Note: the PDK is modified. The flow below ran on IHP SG13G2 with a modified .lib file, in which the cells' delays, pin capacitances and power were randomly rescaled. The results are therefore not those of the original IHP SG13G2. The other PDK files (.lef, .gds, wire RC) are unchanged.

### config.mk
export PLATFORM = ihp-sg13g2
export DESIGN_NAME = ext_timing_gen
export DESIGN_NICKNAME = d
export VERILOG_FILES = /design/src/rtl/video_timing_pkg.sv /design/src/rtl/scale_ctr.sv /design/src/rtl/ext_timing_gen.sv
export SDC_FILE = /design/constraint.sdc
export NUM_CORES = 1
export LEC_CHECK = 0
export BUFFER_PORTS_ARGS = -buffer_cell sg13g2_buf_1
export CORE_ASPECT_RATIO = 0.6
export CORE_MARGIN = 24
export CORE_UTILIZATION = 58
export DETAILED_ROUTE_END_ITERATION = 10
export LIB_FILES = /design/modified/sg13g2_stdcell_typ_1p20V_25C.lib
export PLACE_DENSITY_LB_ADDON = 0.05
export RECOVER_POWER = 50
export SLEW_MARGIN = 25
export SYNTH_ARGS = -nofsm -noshare
export SYNTH_HDL_FRONTEND = slang
export SYNTH_SLANG_ARGS = --single-unit
### constraint.sdc
create_clock -name PCLK_ext -period 3.87 [get_ports PCLK_ext]
set_clock_uncertainty 0.15 [all_clocks]
set_input_delay 1.161 -clock PCLK_ext [delete_from_list [all_inputs] [get_ports PCLK_ext]]
set_output_delay 1.161 -clock PCLK_ext [all_outputs]
set_load 0.005 [all_outputs]
### src/rtl/video_timing_pkg.sv
// Shared constants for the output-side video timing path.
package video_timing_pkg;

  // CPS2 source image geometry and line-buffer depth
  localparam int unsigned CPS2_H_ACTIVE = 384;
  localparam int unsigned CPS2_V_ACTIVE = 224;
  localparam int unsigned LBUF_SLOTS    = 40;

  // Sync polarity: pulses are active-low
  localparam logic SYNC_ACTIVE = 1'b0;
  localparam logic SYNC_IDLE   = 1'b1;

  // Counter and comparison widths
  localparam int unsigned CNT_W   = 11;
  localparam int unsigned CMP_W   = 12;
  localparam int unsigned HLBUF_W = 9;
  localparam int unsigned VLBUF_W = 6;
  localparam int unsigned SCTR_W  = 3;

  // True when pos lies in [start, start+len)
  function automatic logic in_window(input logic [CMP_W-1:0] pos,
                                     input int unsigned start,
                                     input int unsigned len);
    return (pos >= CMP_W'(start)) && (pos < CMP_W'(start + len));
  endfunction

endpackage

### src/rtl/scale_ctr.sv
// Sub-counter wrapping at SCALE-1 that steps a main counter on each wrap;
// the main counter either holds or wraps to 0 at MAIN_MAX.
module scale_ctr #(
  parameter int unsigned SCALE    = 3,
  parameter int unsigned SUB_W    = 3,
  parameter int unsigned MAIN_W   = 9,
  parameter int unsigned MAIN_MAX = 383,
  parameter bit          WRAP     = 1'b0
) (
  input  logic              clk,
  input  logic              reset,
  input  logic              clear,
  input  logic              advance,
  output logic [SUB_W-1:0]  sub,
  output logic [MAIN_W-1:0] main
);

  // Clear has priority over advance; counts only while advance is high
  always_ff @(posedge clk) begin
    if (reset || clear) begin
      sub  <= '0;
      main <= '0;
    end else if (advance) begin
      if (sub == SUB_W'(SCALE - 1)) begin
        sub <= '0;
        if (main == MAIN_W'(MAIN_MAX)) begin
          main <= WRAP ? '0 : main;
        end else begin
          main <= main + MAIN_W'(1);
        end
      end else begin
        sub <= sub + SUB_W'(1);
      end
    end
  end

endmodule

### src/rtl/ext_timing_gen.sv
// Output pixel-clock timing generator: counters, sync/DE, line-buffer read
// address and sub-pixel counters, all registered and describing one pixel.
module ext_timing_gen
  import video_timing_pkg::*;
#(
  parameter int unsigned H_TOTAL      = 1650,
  parameter int unsigned H_SYNCLEN    = 40,
  parameter int unsigned H_BACKPORCH  = 220,
  parameter int unsigned H_ACTIVE     = 1280,
  parameter int unsigned V_TOTAL      = 750,
  parameter int unsigned V_SYNCLEN    = 5,
  parameter int unsigned V_BACKPORCH  = 20,
  parameter int unsigned V_ACTIVE     = 720,
  parameter int unsigned H_SCALE      = 3,
  parameter int unsigned V_SCALE      = 3,
  parameter int unsigned H_IMG_OFFSET = 64,
  parameter int unsigned V_IMG_OFFSET = 24,
  parameter int unsigned V_LOCK_LINE  = 0
) (
  input  logic               PCLK_ext,
  input  logic               reset,
  input  logic               lock_en,
  input  logic               frame_sync,
  output logic [CNT_W-1:0]   hcnt_ext,
  output logic [CNT_W-1:0]   vcnt_ext,
  output logic [HLBUF_W-1:0] hcnt_ext_lbuf,
  output logic [VLBUF_W-1:0] vcnt_ext_lbuf,
  output logic [SCTR_W-1:0]  hctr_ext,
  output logic [SCTR_W-1:0]  vctr_ext,
  output logic               HSYNC_ext,
  output logic               VSYNC_ext,
  output logic               DE_ext
);

  localparam int unsigned H_AVS     = H_SYNCLEN + H_BACKPORCH;
  localparam int unsigned V_AVS     = V_SYNCLEN + V_BACKPORCH;
  localparam int unsigned H_IMG     = H_AVS + H_IMG_OFFSET;
  localparam int unsigned V_IMG     = V_AVS + V_IMG_OFFSET;
  localparam int unsigned H_IMG_LEN = CPS2_H_ACTIVE * H_SCALE;
  localparam int unsigned V_IMG_LEN = CPS2_V_ACTIVE * V_SCALE;

  localparam bit PARAMS_OK =
    (H_SCALE >= 1) && (H_SCALE <= 5) && (V_SCALE >= 1) && (V_SCALE <= 5) &&
    (H_AVS + H_ACTIVE <= H_TOTAL) && (V_AVS + V_ACTIVE <= V_TOTAL) &&
    (H_IMG_OFFSET + H_IMG_LEN <= H_ACTIVE) &&
    (V_IMG_OFFSET + V_IMG_LEN <= V_ACTIVE) &&
    (V_LOCK_LINE < V_TOTAL) &&
    (H_TOTAL <= (32'd1 << CNT_W)) && (V_TOTAL <= (32'd1 << CNT_W));

  // Elaboration-time guard on the timing parameters
  if (!PARAMS_OK) begin : g_param_check
    $error("ext_timing_gen: timing parameters out of range");
  end

  logic             lock_pending;
  logic             line_end_c;
  logic             lock_now_c;
  logic [CNT_W-1:0] h_nxt_c;
  logic [CNT_W-1:0] v_nxt_c;
  logic             h_clear_c;
  logic             v_clear_c;

  // Next pixel position; a pending or coincident lock replaces the line step
  always_comb begin
    line_end_c = (hcnt_ext == CNT_W'(H_TOTAL - 1));
    lock_now_c = lock_en && (lock_pending || frame_sync);
    h_nxt_c    = line_end_c ? '0 : hcnt_ext + CNT_W'(1);
    v_nxt_c    = vcnt_ext;
    if (line_end_c) begin
      if (lock_now_c) begin
        v_nxt_c = CNT_W'(V_LOCK_LINE);
      end else if (vcnt_ext == CNT_W'(V_TOTAL - 1)) begin
        v_nxt_c = '0;
      end else begin
        v_nxt_c = vcnt_ext + CNT_W'(1);
      end
    end
  end

  // Sub-pixel counters restart at the image origin and are held at 0 outside it
  always_comb begin
    h_clear_c = !in_window(CMP_W'(h_nxt_c), H_IMG, H_IMG_LEN) ||
                (CMP_W'(h_nxt_c) == CMP_W'(H_IMG));
    v_clear_c = line_end_c &&
                (!in_window(CMP_W'(v_nxt_c), V_IMG, V_IMG_LEN) ||
                 (CMP_W'(v_nxt_c) == CMP_W'(V_IMG)));
  end

  // Counters, sync/DE and lock-pending flag, all decoded from the next position
  always_ff @(posedge PCLK_ext) begin
    if (reset) begin
      hcnt_ext     <= '0;
      vcnt_ext     <= '0;
      HSYNC_ext    <= SYNC_ACTIVE;
      VSYNC_ext    <= SYNC_ACTIVE;
      DE_ext       <= 1'b0;
      lock_pending <= 1'b0;
    end else begin
      hcnt_ext     <= h_nxt_c;
      vcnt_ext     <= v_nxt_c;
      HSYNC_ext    <= (CMP_W'(h_nxt_c) < CMP_W'(H_SYNCLEN)) ? SYNC_ACTIVE : SYNC_IDLE;
      VSYNC_ext    <= (CMP_W'(v_nxt_c) < CMP_W'(V_SYNCLEN)) ? SYNC_ACTIVE : SYNC_IDLE;
      DE_ext       <= in_window(CMP_W'(h_nxt_c), H_AVS, H_ACTIVE) &&
                      in_window(CMP_W'(v_nxt_c), V_AVS, V_ACTIVE);
      lock_pending <= lock_now_c && !line_end_c;
    end
  end

  // Horizontal: source pixel index holds at the last pixel
  scale_ctr #(
    .SCALE    (H_SCALE),
    .SUB_W    (SCTR_W),
    .MAIN_W   (HLBUF_W),
    .MAIN_MAX (CPS2_H_ACTIVE - 1),
    .WRAP     (1'b0)
  ) u_hscale (
    .clk     (PCLK_ext),
    .reset   (reset),
    .clear   (h_clear_c),
    .advance (1'b1),
    .sub     (hctr_ext),
    .main    (hcnt_ext_lbuf)
  );

  // Vertical: line-buffer slot wraps around the ring, steps once per line
  scale_ctr #(
    .SCALE    (V_SCALE),
    .SUB_W    (SCTR_W),
    .MAIN_W   (VLBUF_W),
    .MAIN_MAX (LBUF_SLOTS - 1),
    .WRAP     (1'b1)
  ) u_vscale (
    .clk     (PCLK_ext),
    .reset   (reset),
    .clear   (v_clear_c),
    .advance (line_end_c),
    .sub     (vctr_ext),
    .main    (vcnt_ext_lbuf)
  );

endmodule

### ihp-sg13g2_excerpts/config.mk
# From ihp-sg13g2/config.mk (excerpt)
# The design's config.mk overrides what is set with ?=.
export DONT_USE_CELLS += \
sg13g2_lgcp_1 \
sg13g2_sighold \
sg13g2_slgcp_1 \
sg13g2_dfrbp_2
export CORE_MARGIN ?= 17.5
export PLACE_DENSITY ?= 0.65
export MIN_ROUTING_LAYER    ?= Metal2
export MAX_ROUTING_LAYER    ?= Metal5
### ihp-sg13g2_excerpts/tech.lef
# From ihp-sg13g2/lef/sg13g2_tech.lef (excerpt)
LAYER Metal1
  TYPE ROUTING ;
  DIRECTION HORIZONTAL ;
  PITCH 0.42 ;
  WIDTH 0.16 ;
END Metal1
LAYER Metal2
  TYPE ROUTING ;
  DIRECTION VERTICAL ;
  PITCH 0.48 ;
  WIDTH 0.20 ;
END Metal2
LAYER Metal3
  TYPE ROUTING ;
  DIRECTION HORIZONTAL ;
  PITCH 0.42 ;
  WIDTH 0.20 ;
END Metal3
LAYER Metal4
  TYPE ROUTING ;
  DIRECTION VERTICAL ;
  PITCH 0.48 ;
  WIDTH 0.20 ;
END Metal4
LAYER Metal5
  TYPE ROUTING ;
  DIRECTION HORIZONTAL ;
  PITCH 0.42 ;
  WIDTH 0.20 ;
END Metal5
# From ihp-sg13g2/lef/sg13g2_stdcell.lef (excerpt)
SITE CoreSite
  CLASS CORE ;
  SIZE 0.48 BY 3.78 ;
END CoreSite
### ihp-sg13g2_excerpts/setRC.tcl
# From ihp-sg13g2/setRC.tcl (excerpt)
# kohm/um and pF/um, for estimates until the routed wires are extracted.
set_layer_rc -layer Metal2 -resistance 2.53519E-03 -capacitance 1.69121E-04
set_layer_rc -layer Metal3 -resistance 1.54329E-03 -capacitance 1.82832E-04
set_layer_rc -layer Metal4 -resistance 6.31424E-04 -capacitance 1.66454E-04
set_layer_rc -layer Metal5 -resistance 6.84051E-04 -capacitance 8.57431E-05
set_wire_rc -signal -resistance 2.07259E-03 -capacitance 1.73072E-04
set_wire_rc -clock -resistance 2.48603E-03 -capacitance 1.44812E-04
### ihp-sg13g2_excerpts/modified/cells.lib
/* Modified .lib (not the original IHP SG13G2 values) */
/* An excerpt, not the whole library; the values are the modified ones that the flow read. It holds,
   for a selection of cell families, the type with the most instances after synthesis of run 1. It
   also covers part of the worst setup path after synthesis of run 1. Some of that path's arcs have
   their delay table, with only the index points near the path's slews and loads. Where several
   tables fit an arc's edges, the slowest sets its delay; tables that set no delay on this path are
   left out. The other tables are samples, cut to their first index points. Other cells, attributes
   and tables are omitted. */
/* /design/modified/sg13g2_stdcell_typ_1p20V_25C.lib (modified) */
library (sg13g2_stdcell_typ_1p20V_25C) {
  delay_model : table_lookup;
  capacitive_load_unit (1,pf);
  leakage_power_unit : "1pW";
  time_unit : "1ns";
  voltage_unit : "1V";
  nom_voltage : 1.2;
  power_lut_template (POWER_7x7ds1) {
    variable_1 : input_transition_time;
    variable_2 : total_output_net_capacitance;
  }
  lu_table_template (TIMING_DELAY_7x7ds1) {
    variable_1 : input_net_transition;
    variable_2 : total_output_net_capacitance;
  }
  power_lut_template (passive_POWER_7x1ds1) {
    variable_1 : input_transition_time;
  }
  cell (sg13g2_a21oi_1) {
    area : 9.072;
    cell_leakage_power : 75.5548;
    pin (Y) {
      direction : "output";
      function : "!((A1*A2)+B1)";
    }
    pin (A1) {
      direction : "input";
      capacitance : 0.00364684;
    }
    pin (A2) {
      direction : "input";
      capacitance : 0.00368988;
    }
    pin (B1) {
      direction : "input";
      capacitance : 0.00348273;
    }
  }
  cell (sg13g2_a22oi_1) {
    area : 10.8486;
    pin (Y) {
      direction : "output";
      function : "!((A1*A2)+(B1*B2))";
      timing () {
        related_pin : "A1";
        timing_sense : negative_unate;
        timing_type : combinational;
        when : "(A2 * B1)";
        cell_fall (TIMING_DELAY_7x7ds1) {
          index_1 ("0.0186, 0.0966, 0.174");
          index_2 ("0.001, 0.0234");
          values ( \
            "0.0560559, 0.175984", \
            "0.0958686, 0.228953", \
            "0.121548, 0.27609" \
          );
        }
      }
    }
    pin (A1) {
      direction : "input";
      capacitance : 0.00375537;
    }
    pin (A2) {
      direction : "input";
      capacitance : 0.00374578;
    }
    pin (B1) {
      direction : "input";
      capacitance : 0.00367582;
    }
    pin (B2) {
      direction : "input";
      capacitance : 0.00364862;
    }
  }
  cell (sg13g2_and2_1) {
    area : 9.072;
    cell_leakage_power : 132.106;
    pin (X) {
      direction : "output";
      function : "(A*B)";
      timing () {
        related_pin : "A";
        timing_sense : positive_unate;
        timing_type : combinational;
        cell_rise (TIMING_DELAY_7x7ds1) {
          index_1 ("0.0186, 0.0966, 0.174");
          index_2 ("0.001, 0.0234, 0.039");
          values ( \
            "0.106739, 0.217482, 0.287844", \
            "0.158564, 0.270874, 0.341114", \
            "0.192574, 0.306214, 0.376817" \
          );
        }
      }
    }
    pin (A) {
      direction : "input";
      capacitance : 0.00284767;
    }
    pin (B) {
      direction : "input";
      capacitance : 0.00284045;
    }
  }
  cell (sg13g2_buf_1) {
    area : 7.2576;
    pin (X) {
      direction : "output";
      function : "A";
      timing () {
        related_pin : "A";
        timing_sense : positive_unate;
        timing_type : combinational;
        cell_rise (TIMING_DELAY_7x7ds1) {
          index_1 ("0.0186, 0.0966, 0.174");
          index_2 ("0.0234, 0.039, 0.0648");
          values ( \
            "0.205261, 0.282826, 0.410858", \
            "0.265626, 0.343317, 0.471148", \
            "0.303987, 0.381531, 0.509577" \
          );
        }
      }
    }
    pin (A) {
      direction : "input";
      capacitance : 0.00242183;
    }
  }
  cell (sg13g2_buf_4) {
    area : 14.5152;
    cell_leakage_power : 226.027;
    pin (X) {
      direction : "output";
      function : "A";
    }
    pin (A) {
      direction : "input";
      capacitance : 0.0039613;
    }
  }
  cell (sg13g2_dfrbpq_1) {
    area : 48.9888;
    cell_leakage_power : 387.992;
    pin (Q) {
      direction : "output";
      function : "IQ";
      timing () {
        related_pin : "CLK";
        timing_sense : non_unate;
        timing_type : rising_edge;
        cell_rise (TIMING_DELAY_7x7ds1) {
          index_1 ("0.0186, 0.0966");
          index_2 ("0.001, 0.0234, 0.039");
          values ( \
            "0.165691, 0.234849, 0.280764", \
            "0.205516, 0.275284, 0.321322" \
          );
        }
      }
    }
    pin (CLK) {
      direction : "input";
      capacitance : 0.00285277;
      internal_power () {
        rise_power (passive_POWER_7x1ds1) {
          index_1 ("0.0186, 0.0966, 0.174");
          values ( \
            "0.00596527, 0.00575667, 0.00577093" \
          );
        }
      }
    }
    pin (D) {
      direction : "input";
      capacitance : 0.00146221;
    }
    pin (RESET_B) {
      direction : "input";
      capacitance : 0.00523926;
    }
    ff (IQ,IQN) {
      clear : "RESET_B'";
      clocked_on : "CLK";
      next_state : "D";
    }
  }
  cell (sg13g2_inv_1) {
    area : 5.4432;
    cell_leakage_power : 64.8933;
    pin (Y) {
      direction : "output";
      function : "!(A)";
      timing () {
        related_pin : "A";
        timing_sense : negative_unate;
        timing_type : combinational;
        cell_rise (TIMING_DELAY_7x7ds1) {
          index_1 ("0.0186, 0.0966, 0.174");
          index_2 ("0.001, 0.0234, 0.039");
          values ( \
            "0.0220042, 0.0908397, 0.137107", \
            "0.0426217, 0.136296, 0.184406", \
            "0.0529215, 0.172302, 0.226024" \
          );
        }
      }
    }
    pin (A) {
      direction : "input";
      capacitance : 0.00349829;
    }
  }
  cell (sg13g2_mux2_1) {
    area : 18.144;
    cell_leakage_power : 157.657;
    pin (X) {
      direction : "output";
      function : "(!S*A0)+(S*A1)";
      timing () {
        related_pin : "A0";
        timing_sense : positive_unate;
        timing_type : combinational;
        cell_rise (TIMING_DELAY_7x7ds1) {
          index_1 ("0.0186, 0.0966");
          index_2 ("0.001, 0.0234");
          values ( \
            "0.130641, 0.247419", \
            "0.189366, 0.306694" \
          );
        }
      }
    }
    pin (A0) {
      direction : "input";
      capacitance : 0.00286397;
    }
    pin (A1) {
      direction : "input";
      capacitance : 0.00297115;
    }
    pin (S) {
      direction : "input";
      capacitance : 0.00520182;
    }
  }
  cell (sg13g2_nand2_1) {
    area : 7.2576;
    cell_leakage_power : 57.6844;
    pin (Y) {
      direction : "output";
      function : "!(A*B)";
    }
    pin (A) {
      direction : "input";
      capacitance : 0.00337654;
    }
    pin (B) {
      direction : "input";
      capacitance : 0.0034844;
    }
  }
  cell (sg13g2_nand4_1) {
    area : 10.8864;
    pin (Y) {
      direction : "output";
      function : "!(A*B*C*D)";
      timing () {
        related_pin : "A";
        timing_sense : negative_unate;
        timing_type : combinational;
        cell_rise (TIMING_DELAY_7x7ds1) {
          index_1 ("0.0186, 0.0966");
          index_2 ("0.001, 0.0234, 0.039");
          values ( \
            "0.0332504, 0.110718, 0.163467", \
            "0.0640809, 0.163478, 0.217819" \
          );
        }
      }
    }
    pin (A) {
      direction : "input";
      capacitance : 0.00335911;
    }
    pin (B) {
      direction : "input";
      capacitance : 0.0035221;
    }
    pin (C) {
      direction : "input";
      capacitance : 0.00354401;
    }
    pin (D) {
      direction : "input";
      capacitance : 0.00350923;
    }
  }
  cell (sg13g2_nor2_1) {
    area : 7.2576;
    cell_leakage_power : 69.6557;
    pin (Y) {
      direction : "output";
      function : "!(A+B)";
      timing () {
        related_pin : "A";
        timing_sense : negative_unate;
        timing_type : combinational;
        cell_rise (TIMING_DELAY_7x7ds1) {
          index_1 ("0.0186, 0.0966");
          index_2 ("0.001, 0.0234");
          values ( \
            "0.0482401, 0.198855", \
            "0.0754522, 0.234646" \
          );
        }
      }
      internal_power () {
        related_pin : "B";
        rise_power (POWER_7x7ds1) {
          index_1 ("0.0186, 0.0966");
          index_2 ("0.001, 0.0234, 0.039");
          values ( \
            "0.00111646, 0.00132528, 0.00132653", \
            "0.00107476, 0.00119868, 0.00121643" \
          );
        }
      }
    }
    pin (A) {
      direction : "input";
      capacitance : 0.00349678;
    }
    pin (B) {
      direction : "input";
      capacitance : 0.00335692;
    }
  }
  cell (sg13g2_o21ai_1) {
    area : 9.072;
    cell_leakage_power : 83.5824;
    pin (Y) {
      direction : "output";
      function : "!((A1+A2)*B1)";
      timing () {
        related_pin : "A2";
        timing_sense : negative_unate;
        timing_type : combinational;
        cell_rise (TIMING_DELAY_7x7ds1) {
          index_1 ("0.0186, 0.0966");
          index_2 ("0.001, 0.0234");
          values ( \
            "0.0695957, 0.257473", \
            "0.104598, 0.29987" \
          );
        }
      }
    }
    pin (A1) {
      direction : "input";
      capacitance : 0.00465274;
    }
    pin (A2) {
      direction : "input";
      capacitance : 0.00461003;
    }
    pin (B1) {
      direction : "input";
      capacitance : 0.00442929;
    }
  }
  cell (sg13g2_or2_1) {
    area : 9.072;
    cell_leakage_power : 65.4901;
    pin (X) {
      direction : "output";
      function : "(A+B)";
    }
    pin (A) {
      direction : "input";
      capacitance : 0.00241938;
    }
    pin (B) {
      direction : "input";
      capacitance : 0.00225118;
    }
  }
  cell (sg13g2_or4_1) {
    area : 14.5152;
    pin (X) {
      direction : "output";
      function : "(A+B+C+D)";
      timing () {
        related_pin : "A";
        timing_sense : positive_unate;
        timing_type : combinational;
        cell_fall (TIMING_DELAY_7x7ds1) {
          index_1 ("0.0186, 0.0966, 0.174");
          index_2 ("0.001, 0.0234");
          values ( \
            "0.352154, 0.516522", \
            "0.401644, 0.565972", \
            "0.437344, 0.602855" \
          );
        }
      }
    }
    pin (A) {
      direction : "input";
      capacitance : 0.00253609;
    }
    pin (B) {
      direction : "input";
      capacitance : 0.00244721;
    }
    pin (C) {
      direction : "input";
      capacitance : 0.0024151;
    }
    pin (D) {
      direction : "input";
      capacitance : 0.00233464;
    }
  }
  cell (sg13g2_tiehi) {
    area : 7.2576;
    cell_leakage_power : 31.3557;
    pin (L_HI) {
      direction : "output";
      function : "1";
    }
  }
  cell (sg13g2_xor2_1) {
    area : 14.5152;
    cell_leakage_power : 125.676;
    pin (X) {
      direction : "output";
      function : "(A^B)";
      timing () {
        related_pin : "A";
        timing_sense : non_unate;
        timing_type : combinational;
        cell_rise (TIMING_DELAY_7x7ds1) {
          index_1 ("0.0186, 0.0966, 0.174");
          index_2 ("0.001, 0.0234");
          values ( \
            "0.0634243, 0.20592", \
            "0.0943268, 0.241668", \
            "0.113238, 0.27176" \
          );
        }
      }
      internal_power () {
        related_pin : "B";
        rise_power (POWER_7x7ds1) {
          index_1 ("0.0186, 0.0966, 0.174");
          index_2 ("0.001, 0.0234, 0.039");
          values ( \
            "0.00408185, 0.00384134, 0.00371699", \
            "0.00368155, 0.00364966, 0.00356932", \
            "0.00359214, 0.00360431, 0.00354535" \
          );
        }
      }
    }
    pin (A) {
      direction : "input";
      capacitance : 0.00557291;
    }
    pin (B) {
      direction : "input";
      capacitance : 0.00498154;
    }
  }
}
Results with the modified .lib:
### After elaboration in Yosys (flattened, before gate mapping)

Index checks and enable logic that the tools add are counted.

| operators by class | value |
|---|---|
| $add $sub $neg | 6 |
| multipliers | 0 |
| divide/modulo/power cells | 0 |
| magnitude comparators | 10 |
| eq/ne operators | 8 |
| shift-type cells | 0 |
| mux-type cells | 8 |
| bitwise gates (word level) | 1 |
| reductions and logical operators | 19 |

Operators by type and width:

| operator | count |
|---|---|
| $mux W11 | 4 |
| $add A11 B1 Y11 const B | 2 |
| $ge A11 B9 Y1 const B | 2 |
| $lt A11 B10 Y1 const B | 2 |
| $lt A11 B11 Y1 const B | 2 |
| $eq A11 B10 Y1 const B | 1 |
| $eq A11 B11 Y1 const B | 1 |
| $eq A11 B6 Y1 const B | 1 |
| $eq A11 B9 Y1 const B | 1 |
| $ge A11 B5 Y1 const B | 1 |
| $ge A11 B6 Y1 const B | 1 |
| $lt A11 B3 Y1 const B | 1 |
| $lt A11 B6 Y1 const B | 1 |
| $add A9 B1 Y9 const B | 1 |
| $eq A9 B9 Y1 const B | 1 |
| $logic_and A1 B1 Y1 | 8 |
| $add A3 B1 Y3 const B | 2 |
| $add A6 B1 Y6 const B | 1 |
| $eq A3 B2 Y1 const B | 2 |
| $eq A6 B6 Y1 const B | 1 |
| $mux W6 | 1 |
| $logic_or A1 B1 Y1 | 5 |
| $reduce_and A2 Y1 | 2 |
| $logic_not A1 Y1 | 3 |
| other kinds (4) | 5 |

| storage, ports and cells | value |
|---|---|
| register bits after elaboration | 47 |
| bits in latches | 0 |
| RAM bits | 0 |
| ROM bits | 0 |
| bits of input ports | 4 |
| output and inout port bits | 46 |
| word-level logic and storage cells | 62 |
| memories | 0 |

### Depth between registers and ports, before layout

Gate-level depths: netlist of run 1.

| logic depth | value |
|---|---|
| depth after elaboration | 10 |
| mapped depth | 12 |
| mapped depth without buffers | 8 |

### Modules after synthesis

A second synthesis of run 1 with hierarchy kept.

| unflattened totals | value |
|---|---|
| cells, all modules | 368 |
| area, all modules | 5477.4 sq um |

By module, submodules not included:

| module | instances | cells each | area each (sq um) | seq. area each (sq um) |
|---|---|---|---|---|
| ext_timing_gen | 1 | 239 | 3407.2 | 1273.7 |
| scale_ctr at u_hscale | 1 | 77 | 1208.4 | 587.9 |
| scale_ctr at u_vscale | 1 | 52 | 861.8 | 440.9 |

### Worst setup path before layout of run 1

OpenSTA, ideal clock, no wires.

| path | value |
|---|---|
| path type | input -> register |
| from | in frame_sync |
| to | reg u_vscale.sub[1] |
| setup time | 156 ps |
| arrival time | 2895 ps |
| required time | 3564 ps |
| slack | 669 ps |
| stages | 10 |
| path buffers | 2 |
| path through | o21ai_1 -> buf_1 -> nand2_1 -> nand3_1 -> mux2_1 -> a22oi_1 -> or4_1 -> nand4_1 -> buf_4 -> a221oi_1 |

| on the way | value |
|---|---|
| longest elaborated chain between the ends | 10 |
| elaborated cells between the ends (all ways) | 12 |
| classes of those cells | 2 x order compare; 1 x eq/ne; 2 x mux; 7 x reduce/logical |

Ends and longest elaborated chain:

| element | line | RTL |
|---|---|---|
| from (decl) | ext_timing_gen.sv:23 | `input logic frame_sync,` |
| $logic_or A1 B1 Y1 (*) | ext_timing_gen.sv:66 | `lock_now_c = lock_en && (lock_pending \|\| frame_sync);` |
| $logic_and A1 B1 Y1 (*) | ext_timing_gen.sv:66 |  |
| $mux W11 (*) | ext_timing_gen.sv:70 | `if (lock_now_c) begin` |
| $mux W11 (*) | ext_timing_gen.sv:69 | `if (line_end_c) begin` |
| $ge A11 B6 Y1 / $lt A11 B10 Y1 (equally long branches) | video_timing_pkg.sv:24 | `return (pos >= CMP_W'(start)) && (pos < CMP_W'(start + len));` |
| $logic_and A1 B1 Y1 | video_timing_pkg.sv:24 |  |
| $logic_not A1 Y1 | ext_timing_gen.sv:85 | `(!in_window(CMP_W'(v_nxt_c), V_IMG, V_IMG_LEN) \|\|` |
| $logic_or A1 B1 Y1 (*) | ext_timing_gen.sv:85 |  |
| $logic_and A1 B1 Y1 (*) | ext_timing_gen.sv:84 | `v_clear_c = line_end_c &&` |
| $logic_or A1 B1 Y1 (*) | scale_ctr.sv:20 | `if (reset \|\| clear) begin` |
| to (signal assigned) | scale_ctr.sv:32 | `sub <= sub + SUB_W'(1);` |
| to (decl) | scale_ctr.sv:14 | `output logic [SUB_W-1:0] sub,` |

Every way passes the cells marked *; elsewhere a longest branch is shown, timed or not.
A chain may end at the register's enable or synchronous reset.

### Worst setup path after layout of run 1

Ends and elaborated chain as after synthesis.

### Use of the excerpt's cells after synthesis of run 1

Cells by type:

| library cell | count | area (sq um) |
|---|---|---|
| nor2_1 | 53 | 384.7 |
| dfrbpq_1 | 47 | 2302.5 |
| nand2_1 | 29 | 210.5 |
| o21ai_1 | 25 | 226.8 |
| a21oi_1 | 20 | 181.4 |
| xor2_1 | 16 | 232.2 |
| inv_1 | 15 | 81.6 |
| nand4_1 | 12 | 130.6 |
| and2_1 | 9 | 81.6 |
| a22oi_1 | 8 | 86.8 |
| buf_4 | 5 | 72.6 |
| or2_1 | 5 | 45.4 |
| buf_1 | 5 | 36.3 |
| or4_1 | 4 | 58.1 |
| mux2_1 | 1 | 18.1 |
| tiehi | 1 | 7.3 |
| other types (16) | 114 | 1293.7 |
| all cells | 369 | 5450.2 |

### Cell delays on the worst setup path before layout of run 1

OpenSTA, ideal clock, no wires.

| start of the path | value |
|---|---|
| path type | input -> register |
| input arrival | 1.1610 ns |

Arcs:

| library cell | pins | edges | input slew (ns) | fanout | load capacitance (pF) | cell delay (ns) | output arrival (ns) |
|---|---|---|---|---|---|---|---|
| o21ai_1 | A2 -> Y | fall -> rise | 0.0000 | 1 | 0.0024 | 0.0733 | 1.2343 |
| buf_1 | A -> X | rise -> rise | 0.0746 | 10 | 0.0382 | 0.3225 | 1.5568 |
| nand2_1 | A -> Y | rise -> fall | 0.2913 | 1 | 0.0033 | 0.1174 | 1.6742 |
| nand3_1 | C -> Y | fall -> rise | 0.0913 | 2 | 0.0067 | 0.0968 | 1.7710 |
| mux2_1 | A0 -> X | rise -> rise | 0.0734 | 2 | 0.0072 | 0.2043 | 1.9753 |
| a22oi_1 | A1 -> Y | rise -> fall | 0.0883 | 1 | 0.0025 | 0.1006 | 2.0759 |
| or4_1 | A -> X | fall -> fall | 0.0753 | 1 | 0.0033 | 0.4051 | 2.4810 |
| nand4_1 | A -> Y | fall -> rise | 0.0817 | 1 | 0.0041 | 0.0715 | 2.5525 |
| buf_4 | A -> X | rise -> rise | 0.0753 | 9 | 0.0348 | 0.2297 | 2.7822 |
| a221oi_1 | A2 -> Y | rise -> fall | 0.0942 | 1 | 0.0015 | 0.1128 | 2.8951 |

| end of the path | value |
|---|---|
| arrival time | 2.8951 ns |
| required time | 3.5641 ns |
| slack | 0.6690 ns |

Results with the modified .lib:
==> report_table.html, run 1 <==
<table>
<tr><th>Metric</th><th>Value</th></tr>
<tr><th colspan="2">Status</th></tr>
<tr><td>Run status</td><td>complete, no violations</td></tr>
<tr><th colspan="2">Clocking</th></tr>
<tr><td>TritonCTS clock tree</td><td>built</td></tr>
<tr><td>Number of buffers inserted to repair setup after CTS</td><td>0</td></tr>
<tr><td>Clock root cell</td><td>sg13g2_buf_4</td></tr>
<tr><td>Number of hold buffers added after cts</td><td>0</td></tr>
<tr><td>Number of clock sinks</td><td>47</td></tr>
<tr><td>Clock transition at the register clock pins on the worst setup and hold paths after CTS</td><td>90 ps</td></tr>
<tr><td>Maximum buffer depth of the clock tree</td><td>2</td></tr>
<tr><td>CTS resizes</td><td>0</td></tr>
<tr><td>Worst skew pair latency</td><td>460 ps</td></tr>
<tr><td>Number of buffers added by the clock tree synthesis step</td><td>9</td></tr>
<tr><td>Count of H-tree levels built during CTS</td><td>3</td></tr>
<tr><th colspan="2">Floorplanning</th></tr>
<tr><td>Number of top-level pins</td><td>50</td></tr>
<tr><td>Die span in x</td><td>173.2 um</td></tr>
<tr><td>Initial core utilization</td><td>0.6081</td></tr>
<tr><td># Taps</td><td>0</td></tr>
<tr><td>Num rows</td><td>19</td></tr>
<tr><td>Height of the die</td><td>123.1 um</td></tr>
<tr><td>Core area</td><td>8963 um^2</td></tr>
<tr><td>Die area</td><td>21,310 um^2</td></tr>
<tr><th colspan="2">STA</th></tr>
<tr><td>Minimum period implied by the final worst setup slack</td><td>3380 ps</td></tr>
<tr><td>Final setup violation count</td><td>0</td></tr>
<tr><td>Final-report max-slew violation count</td><td>0</td></tr>
<tr><td>Pins over their fanout limit</td><td>0</td></tr>
<tr><td>Final hold viol count</td><td>0</td></tr>
<tr><td>RSZ-0062 raised after global routing</td><td>no</td></tr>
<tr><td>Transition at the pin with the smallest max-transition slack</td><td>508.3 ps</td></tr>
<tr><td>Achievable Freq</td><td>295.9 MHz</td></tr>
<tr><td>Setup tns final</td><td>0 ps</td></tr>
<tr><td>Tcrit/Tclk final</td><td>0.8733</td></tr>
<tr><td>Max transition margin</td><td>0.7973</td></tr>
<tr><th colspan="2">Drt</th></tr>
<tr><td>Vias per cell</td><td>5.983</td></tr>
<tr><td>Metal4 Wirelength</td><td>222 um</td></tr>
<tr><td>Wire per inst</td><td>23.98 um</td></tr>
<tr><td>Total length of routed Metal3 wires</td><td>6158 um</td></tr>
<tr><td>Post-detailed-route DRC marker count</td><td>0</td></tr>
<tr><td>Detailed-route via count</td><td>2,830</td></tr>
<tr><td>Wire length reported by the detailed router</td><td>11,340 um</td></tr>
<tr><td>Number of violations reported at the end of detailed-routing iteration 0</td><td>217</td></tr>
<tr><td>Metal2 routed wirelength after detailed routing</td><td>4962 um</td></tr>
<tr><td>First-pass DRT Iterations</td><td>4</td></tr>
<tr><td>Detail Route Antenna Nets</td><td>0</td></tr>
<tr><th colspan="2">Placement</th></tr>
<tr><td>Post-detailed-placement half-perimeter wirelength</td><td>9205 um</td></tr>
<tr><td>Routability Congestion</td><td>0.5489</td></tr>
<tr><td>PortBufs</td><td>49</td></tr>
<tr><th colspan="2">Worst setup path</th></tr>
<tr><td>Worst setup SP type</td><td>primary input</td></tr>
<tr><td>Type of element capturing the critical path</td><td>register</td></tr>
<tr><td>CP Max Fanout</td><td>8</td></tr>
<tr><td>Launch point of the worst path</td><td>frame_sync</td></tr>
<tr><td>Number of cells on the worst reg-to-reg path</td><td>9</td></tr>
<tr><td>Endpoint of the worst-slack reg-to-reg timing path</td><td>u_vscale.sub[1]</td></tr>
<tr><td>Capture point of the critical path</td><td>u_vscale.sub[1]</td></tr>
<tr><td>RR Startpoint</td><td>vcnt_ext[6]</td></tr>
<tr><td>Type of the worst setup path</td><td>primary input to register</td></tr>
<tr><td>R2R Setup Slk</td><td>610 ps</td></tr>
<tr><td>Arrival time at the worst endpoint</td><td>3530 ps</td></tr>
<tr><td>Worst endpoint required time</td><td>4020 ps</td></tr>
<tr><th colspan="2">Power and ir drop</th></tr>
<tr><td>Leakage dissipation</td><td>118.9 nW</td></tr>
<tr><td>Worst-case vdd ir drop</td><td>1.894 mV</td></tr>
<tr><td>Power per Cell Area</td><td>91.36 nW/um^2</td></tr>
<tr><th colspan="2">Cells and area</th></tr>
<tr><td>Layout cell share with drive strength beyond 1</td><td>0.02748</td></tr>
<tr><td>Synth-to-layout area growth</td><td>13.08%</td></tr>
<tr><td>Count of inserted antenna diode cells</td><td>0</td></tr>
<tr><td>Layout net count</td><td>478</td></tr>
<tr><td>Final cell utilization of the core</td><td>0.6877</td></tr>
<tr><th colspan="2">Synthesis</th></tr>
<tr><td>Total standard cell area after synthesis</td><td>5450 um^2</td></tr>
<tr><td>Number of warnings issued by yosys</td><td>1</td></tr>
<tr><td>Share of synthesized area occupied by flip-flops and latches</td><td>0.4225</td></tr>
<tr><td>Share of the synthesized area in the top cell type</td><td>0.4225</td></tr>
<tr><td>Flip-flop cell with the highest count after synthesis</td><td>sg13g2_dfrbpq_1</td></tr>
<tr><td>Number of flip-flops and latches in the synthesized netlist</td><td>47</td></tr>
<tr><td>Top post-synthesis cells by count</td><td>sg13g2_nor2_1, sg13g2_dfrbpq_1, sg13g2_nand2_1</td></tr>
<tr><td>Syn Area/Cell</td><td>14.77 um^2</td></tr>
<tr><td>Count of different cell masters after synthesis</td><td>32</td></tr>
<tr><td>Most area-consuming cells after synthesis</td><td>sg13g2_dfrbpq_1, sg13g2_nor2_1, sg13g2_xor2_1, sg13g2_o21ai_1, sg13g2_nand3_1</td></tr>
<tr><td>Most frequently used cell type in the post-synthesis netlist</td><td>sg13g2_nor2_1</td></tr>
<tr><td>Count of mapped cells out of synthesis</td><td>369</td></tr>
<tr><td>Largest area contributor in the netlist</td><td>sg13g2_dfrbpq_1</td></tr>
<tr><th colspan="2">Run</th></tr>
<tr><td>Maximum Capacitance Violations</td><td>0</td></tr>
<tr><th colspan="2">Global route</th></tr>
<tr><td>Gr ovfl total</td><td>0</td></tr>
<tr><td>Global-route Metal4 utilization</td><td>0</td></tr>
<tr><td>GRT Util Overall</td><td>0.07098</td></tr>
<tr><td>Via count of the first global-routing pass</td><td>2,904</td></tr>
<tr><td>Global-route wire length before repair</td><td>18,050 um</td></tr>
<tr><td>GRT busiest layer</td><td>Metal2</td></tr>
<tr><td>Maximum number of pins on one net before global-route repair</td><td>9</td></tr>
<tr><td>Fraction of Metal3 tracks used by global routing</td><td>0.1388</td></tr>
<tr><td>Metal2 usage</td><td>0.1450</td></tr>
<tr><td>Number of antenna violations at the first check in global routing</td><td>0</td></tr>
<tr><th colspan="2">Min path</th></tr>
<tr><td>Hold crit path type</td><td>register to register</td></tr>
</table>
==> stage by stage <==
| step | power, mW | setup WS, ps | hold WS (ps) | area, um^2 | instances |
|---|---|---|---|---|---|
| 2_1_floorplan | 0.3779 | 669.0 | 174.0 | 5784 | 415 |
| 3_3_place_gp | 0.3843 | 236.8 | 177.5 | 6026 | 463 |
| 3_5_place_dp | 0.3848 | 153.7 | 195.8 | 6026 | 463 |
| 4_1_cts | 0.5654 | 637.7 | 227.3 | 6165 | 473 |
| 5_1_grt | 0.5881 | 323.7 | 253.4 | 6164 | 473 |
| 6_report | 0.5631 | 490.1 | 226.2 | 6164 | 473 |
==> cell type report <==
type | instances | area, um^2
Multi-Input combinational cell | 287 | 2811
Fill cell | 452 | 2800
Sequential cell | 47 | 2302
Clock buffer | 10 | 139.7
Tie cell | 47 | 341.1
Inverter | 15 | 81.65
Timing Repair Buffer | 67 | 488.1
==> cells in the final DEF, fill, tap and decap left out, types with 10 or more instances in the layout <==
cell | Yosys | layout
sg13g2_nand3_1 | 24 | 24
sg13g2_nand2b_1 | 10 | 10
sg13g2_buf_1 | 5 | 66
sg13g2_a21oi_1 | 20 | 20
sg13g2_dfrbpq_1 | 47 | 47
sg13g2_nand2_1 | 29 | 29
sg13g2_xnor2_1 | 12 | 12
sg13g2_nor2_1 | 53 | 53
sg13g2_tiehi | 1 | 47
sg13g2_inv_1 | 15 | 15
sg13g2_o21ai_1 | 25 | 25
sg13g2_nand4_1 | 12 | 12
sg13g2_xor2_1 | 16 | 16
sg13g2_nor3_1 | 18 | 18
==> where the power goes <==
| part | switching (mW) | total (mW) | internal (mW) |
|---|---|---|---|
| Clock | 0.108 | 0.186 | 0.0781 |
| Sequential | 0.00265 | 0.354 | 0.351 |
| Combinational | 0.0185 | 0.0230 | 0.00447 |
| Total | 0.129 | 0.563 | 0.434 |
==> metal layers <==
metal / vias to the layer above / part of all wire
Metal1: 1475 / -
Metal2: 1304 / 0.44
Metal3: 51 / 0.54
Metal4: 0 / 0.020
Metal5: - / 0
==> cell families after synthesis <==
kind of cell / synth area share
simple gates: 0.3116
other cells: 0.001332
compound gates: 0.1261
buf+inv: 0.06059
mux: 0.003329
xor+xnor: 0.07457
flops: 0.4225
==> worst min-delay path by stage <==
stage / from / to / depth (start not counted)
global placement: u_hscale.main[0] / u_hscale.main[0] / 2
CTS: u_hscale.main[0] / u_hscale.main[0] / 2
detailed placement: u_hscale.main[0] / u_hscale.main[0] / 2
finish: u_hscale.main[0] / u_hscale.main[0] / 2
floorplan: u_hscale.sub[0] / u_hscale.sub[0] / 1
global route: u_hscale.sub[0] / u_hscale.sub[0] / 1
==> state kept, by name, summed over array words and instances (netlist names) <==
signal and cells:
vcnt_ext 11, VSYNC_ext 1, HSYNC_ext 1, u_vscale.sub 3
u_hscale.main 9, u_hscale.sub 3, DE_ext 1, u_vscale.main 6
lock_pending 1, hcnt_ext 11
==> worst max-delay path, cell delays in order <==
cell and delay (ps):
sg13g2_buf_1 120, sg13g2_o21ai_1 220, sg13g2_buf_1 430, sg13g2_nand2_1 130, sg13g2_nand3_1 110, sg13g2_mux2_1 250, sg13g2_a22oi_1 120, sg13g2_or4_1 440
sg13g2_nand4_1 110, sg13g2_buf_2 280, sg13g2_a221oi_1 150
Power figures use the tool's default switching activity.
==> run 2, diff against run 1 <==
CORE_UTILIZATION = 52   (was 58)
clock period = 3 ns   (was 3.87 ns; I/O delays follow)
Results with the modified .lib:
==> run 2 against run 1 <==
Against the previous run: cell count increased by 11%; sequential power increased by 29%; non-clock buffer count increased by 53; largest cell class unchanged; sequential share of layout area decreased by 2.7 points; clock power increased by 31%; setup slack got worse by 450 ps; routed wire length increased by 10%; largest power group unchanged.
==> report_table.html, run 2 (synthesized netlist as in run 1, its figures left out) <==
<table>
<tr><th>Metric</th><th>Value</th></tr>
<tr><th colspan="2">Worst setup path</th></tr>
<tr><td>Arrival time at the worst endpoint</td><td>3130 ps</td></tr>
<tr><td>Type of element capturing the critical path</td><td>register</td></tr>
<tr><td>RR Startpoint</td><td>vcnt_ext[7]</td></tr>
<tr><td>Delay of the slowest critical-path stage</td><td>310 ps</td></tr>
<tr><td>Combined buffer and inverter count along the critical path</td><td>4</td></tr>
<tr><td>Number of cells on the worst reg-to-reg path</td><td>12</td></tr>
<tr><td>Kind of cell adding the most delay to the critical path</td><td>simple AND/OR/NAND/NOR gates</td></tr>
<tr><td>Worst endpoint required time</td><td>3170 ps</td></tr>
<tr><td>Type of the worst setup path</td><td>register to register</td></tr>
<tr><td>Cell at the slowest stage of the critical path</td><td>sg13g2_nand4_1</td></tr>
<tr><td>R2R Setup Slk</td><td>40 ps</td></tr>
<tr><td>Worst setup SP type</td><td>register</td></tr>
<tr><td>Endpoint of the worst-slack reg-to-reg timing path</td><td>u_vscale.main[5]</td></tr>
<tr><td>Cell Chain, Critical Path</td><td>and2_1 &gt; nand4_1 &gt; buf_4 &gt; buf_1 &gt; buf_1 &gt; nand2b_1 &gt; a22oi_1 &gt; a22oi_1 &gt; or4_1 &gt; nand4_1 &gt; buf_8 &gt; a21oi_1</td></tr>
<tr><td>CP Max Fanout</td><td>7</td></tr>
<tr><th colspan="2">Run</th></tr>
<tr><td>Maximum Capacitance Violations</td><td>0</td></tr>
<tr><th colspan="2">Floorplanning</th></tr>
<tr><td>Initial core utilization</td><td>0.5462</td></tr>
<tr><td># Taps</td><td>0</td></tr>
<tr><td>Die span in x</td><td>180.2 um</td></tr>
<tr><td>Num rows</td><td>20</td></tr>
<tr><td>Height of the die</td><td>127.3 um</td></tr>
<tr><td>Number of top-level pins</td><td>50</td></tr>
<tr><td>Core area</td><td>9979 um^2</td></tr>
<tr><td>Die area</td><td>22,940 um^2</td></tr>
<tr><th colspan="2">Min path</th></tr>
<tr><td>Worst hold path cell count</td><td>2</td></tr>
<tr><td>Endpoint of the worst hold path</td><td>u_hscale.main[0]</td></tr>
<tr><td>Hold crit path type</td><td>register to register</td></tr>
<tr><td>Startpoint of the most critical hold path</td><td>u_hscale.main[0]</td></tr>
<tr><th colspan="2">Drt</th></tr>
<tr><td>Detailed-route via count</td><td>3,027</td></tr>
<tr><td>Post-detailed-route DRC marker count</td><td>0</td></tr>
<tr><td>Number of violations reported at the end of detailed-routing iteration 0</td><td>207</td></tr>
<tr><td>First-pass DRT Iterations</td><td>4</td></tr>
<tr><td>Detail Route Antenna Nets</td><td>0</td></tr>
<tr><td>Metal4 Wirelength</td><td>394 um</td></tr>
<tr><td>Vias per cell</td><td>5.755</td></tr>
<tr><td>Wire per inst</td><td>23.77 um</td></tr>
<tr><td>Metal2 routed wirelength after detailed routing</td><td>5567 um</td></tr>
<tr><td>Total length of routed Metal3 wires</td><td>6492 um</td></tr>
<tr><td>Wire length reported by the detailed router</td><td>12,510 um</td></tr>
<tr><th colspan="2">Status</th></tr>
<tr><td>Run status</td><td>complete, no violations</td></tr>
<tr><th colspan="2">STA</th></tr>
<tr><td>Transition at the pin with the smallest max-transition slack</td><td>489.0 ps</td></tr>
<tr><td>Minimum period implied by the final worst setup slack</td><td>2955 ps</td></tr>
<tr><td>Final hold viol count</td><td>0</td></tr>
<tr><td>Pins over their fanout limit</td><td>0</td></tr>
<tr><td>Final-report max-slew violation count</td><td>0</td></tr>
<tr><td>Tcrit/Tclk final</td><td>0.9852</td></tr>
<tr><td>Final setup violation count</td><td>0</td></tr>
<tr><td>Max transition margin</td><td>0.8050</td></tr>
<tr><td>Worst setup slack after layout</td><td>44.52 ps</td></tr>
<tr><td>Achievable Freq</td><td>338.4 MHz</td></tr>
<tr><th colspan="2">Clocking</th></tr>
<tr><td>Maximum buffer depth of the clock tree</td><td>2</td></tr>
<tr><td>Clock root cell</td><td>sg13g2_buf_4</td></tr>
<tr><td>Number of buffers added by the clock tree synthesis step</td><td>9</td></tr>
<tr><td>Number of hold buffers added after cts</td><td>0</td></tr>
<tr><td>Count of H-tree levels built during CTS</td><td>3</td></tr>
<tr><td>Worst skew pair latency</td><td>480 ps</td></tr>
<tr><td>TritonCTS clock tree</td><td>built</td></tr>
<tr><td>Number of clock sinks</td><td>47</td></tr>
<tr><td>Clock transition at the register clock pins on the worst setup and hold paths after CTS</td><td>90 ps</td></tr>
<tr><th colspan="2">Cells and area</th></tr>
<tr><td>Number of inserted filler cells in the final layout</td><td>537</td></tr>
<tr><td>Registers with the most flip-flops</td><td>hcnt_ext (11), vcnt_ext (11), u_hscale.main (9)</td></tr>
<tr><td>Layout net count</td><td>531</td></tr>
<tr><td>Layout cell share with drive strength beyond 1</td><td>0.06084</td></tr>
<tr><td>Count of inserted antenna diode cells</td><td>0</td></tr>
<tr><td>Leading cell type in the layout, fill and taps excluded</td><td>sg13g2_buf_1</td></tr>
<tr><td>Final standard cell area without fillers</td><td>6652 um^2</td></tr>
<tr><td>Synth-to-layout area growth</td><td>22.04%</td></tr>
<tr><td>Commonest cells after routing, fill and taps aside</td><td>sg13g2_buf_1, sg13g2_nor2_1, sg13g2_tiehi, sg13g2_dfrbpq_1, sg13g2_nand2_1</td></tr>
<tr><th colspan="2">Placement</th></tr>
<tr><td>Routability Congestion</td><td>0.5528</td></tr>
<tr><td>Dpl cell area</td><td>6345 um^2</td></tr>
<tr><td>PortBufs</td><td>49</td></tr>
<tr><td>Post-detailed-placement half-perimeter wirelength</td><td>10,020 um</td></tr>
<tr><td>DP Worst Slack</td><td>-358.3 ps</td></tr>
<tr><th colspan="2">Power and ir drop</th></tr>
<tr><td>Leakage dissipation</td><td>137.8 nW</td></tr>
<tr><td>Power per Cell Area</td><td>110.3 nW/um^2</td></tr>
<tr><td>Power Total</td><td>733.6 uW</td></tr>
<tr><td>Worst-case vdd ir drop</td><td>1.584 mV</td></tr>
<tr><th colspan="2">Global route</th></tr>
<tr><td>Global-route wire length before repair</td><td>19,050 um</td></tr>
<tr><td>Gr ovfl total</td><td>0</td></tr>
<tr><td>GRT Util Overall</td><td>0.07160</td></tr>
<tr><td>Maximum number of pins on one net before global-route repair</td><td>9</td></tr>
<tr><td>Via count of the first global-routing pass</td><td>3,064</td></tr>
<tr><td>Number of antenna violations at the first check in global routing</td><td>0</td></tr>
</table>
## run 2: cell types whose count changed in the layout (fill, tap and decap cells not counted), moves of 2 or more
cell / change
sg13g2_dfrbpq_2: +2
sg13g2_nor2b_1: -2
sg13g2_nor2b_2: +2
sg13g2_buf_8: +3
sg13g2_nand2_1: -3
sg13g2_buf_4: +2
sg13g2_nand2_2: +3
sg13g2_dfrbpq_1: -2
sg13g2_and2_2: +3
sg13g2_buf_1: +47
sg13g2_and2_1: -3
## run 2: per-stage QoR
stage	hold slack (ps)	TNS (ps)	utilization	std cells
final	205.4	0	0.6665	526
after global routing	238.2	-407.0	0.6665	526
after floorplan	174.0	0	-	415
after detailed placement	182.5	-3082	0.6358	504
after global placement	178.7	-1522	0.6358	504
after CTS	208.1	0	0.6515	515
## run 2: area by class of cell
| cell class | count | area [um^2] | area share |
|---|---|---|---|
| clock buffer | 10 | 139.7 | 0.02100 |
| inverter | 15 | 81.65 | 0.01227 |
| multi-input combinational | 287 | 2845 | 0.4277 |
| sequential | 47 | 2306 | 0.3467 |
| tie | 47 | 341.1 | 0.05128 |
| timing repair buffer | 120 | 938.0 | 0.1410 |
## run 2: metal layers
layer | share of wire | track usage
Metal2 | 0.45 | 0.1493
Metal4 | 0.032 | 0.0007997
Metal3 | 0.52 | 0.1371
Metal5 | 0.0041 | 0
## run 2: worst max-delay path by stage
stage                      from               end  slack, ps  depth (start not counted)
finish              vcnt_ext[7]  u_vscale.main[5]         40                         12
detailed placement      lock_en  u_vscale.main[0]       -360                          9
CTS                 hcnt_ext[6]  u_vscale.main[5]         40                         10
global placement     frame_sync  u_vscale.main[3]       -200                         10
global route        vcnt_ext[7]  u_vscale.main[5]        -60                         12
floorplan            frame_sync   u_vscale.sub[1]         60                         10
## run 2: where the power goes
part | total [mW] | switching, mW | internal, mW
logic | 0.0347 | 0.0267 | 0.00798
registers | 0.455 | 0.00260 | 0.453
clock network | 0.243 | 0.142 | 0.101
## run 2: timing repair
| action | CTS | global route |
|---|---|---|
| hold endpoints to repair | 0 | 0 |
| setup buffers | 1 | 12 |
| pin swaps | 3 | 10 |
| gates resized for setup | 2 | 17 |
| endpoints found under the setup margin | 8 | 9 |
## run 2: tightest hold or removal path: stages, from the launching register on
cell and delay, ps:
sg13g2_dfrbpq_1 230, sg13g2_a21oi_1 60, sg13g2_nor3_1 40
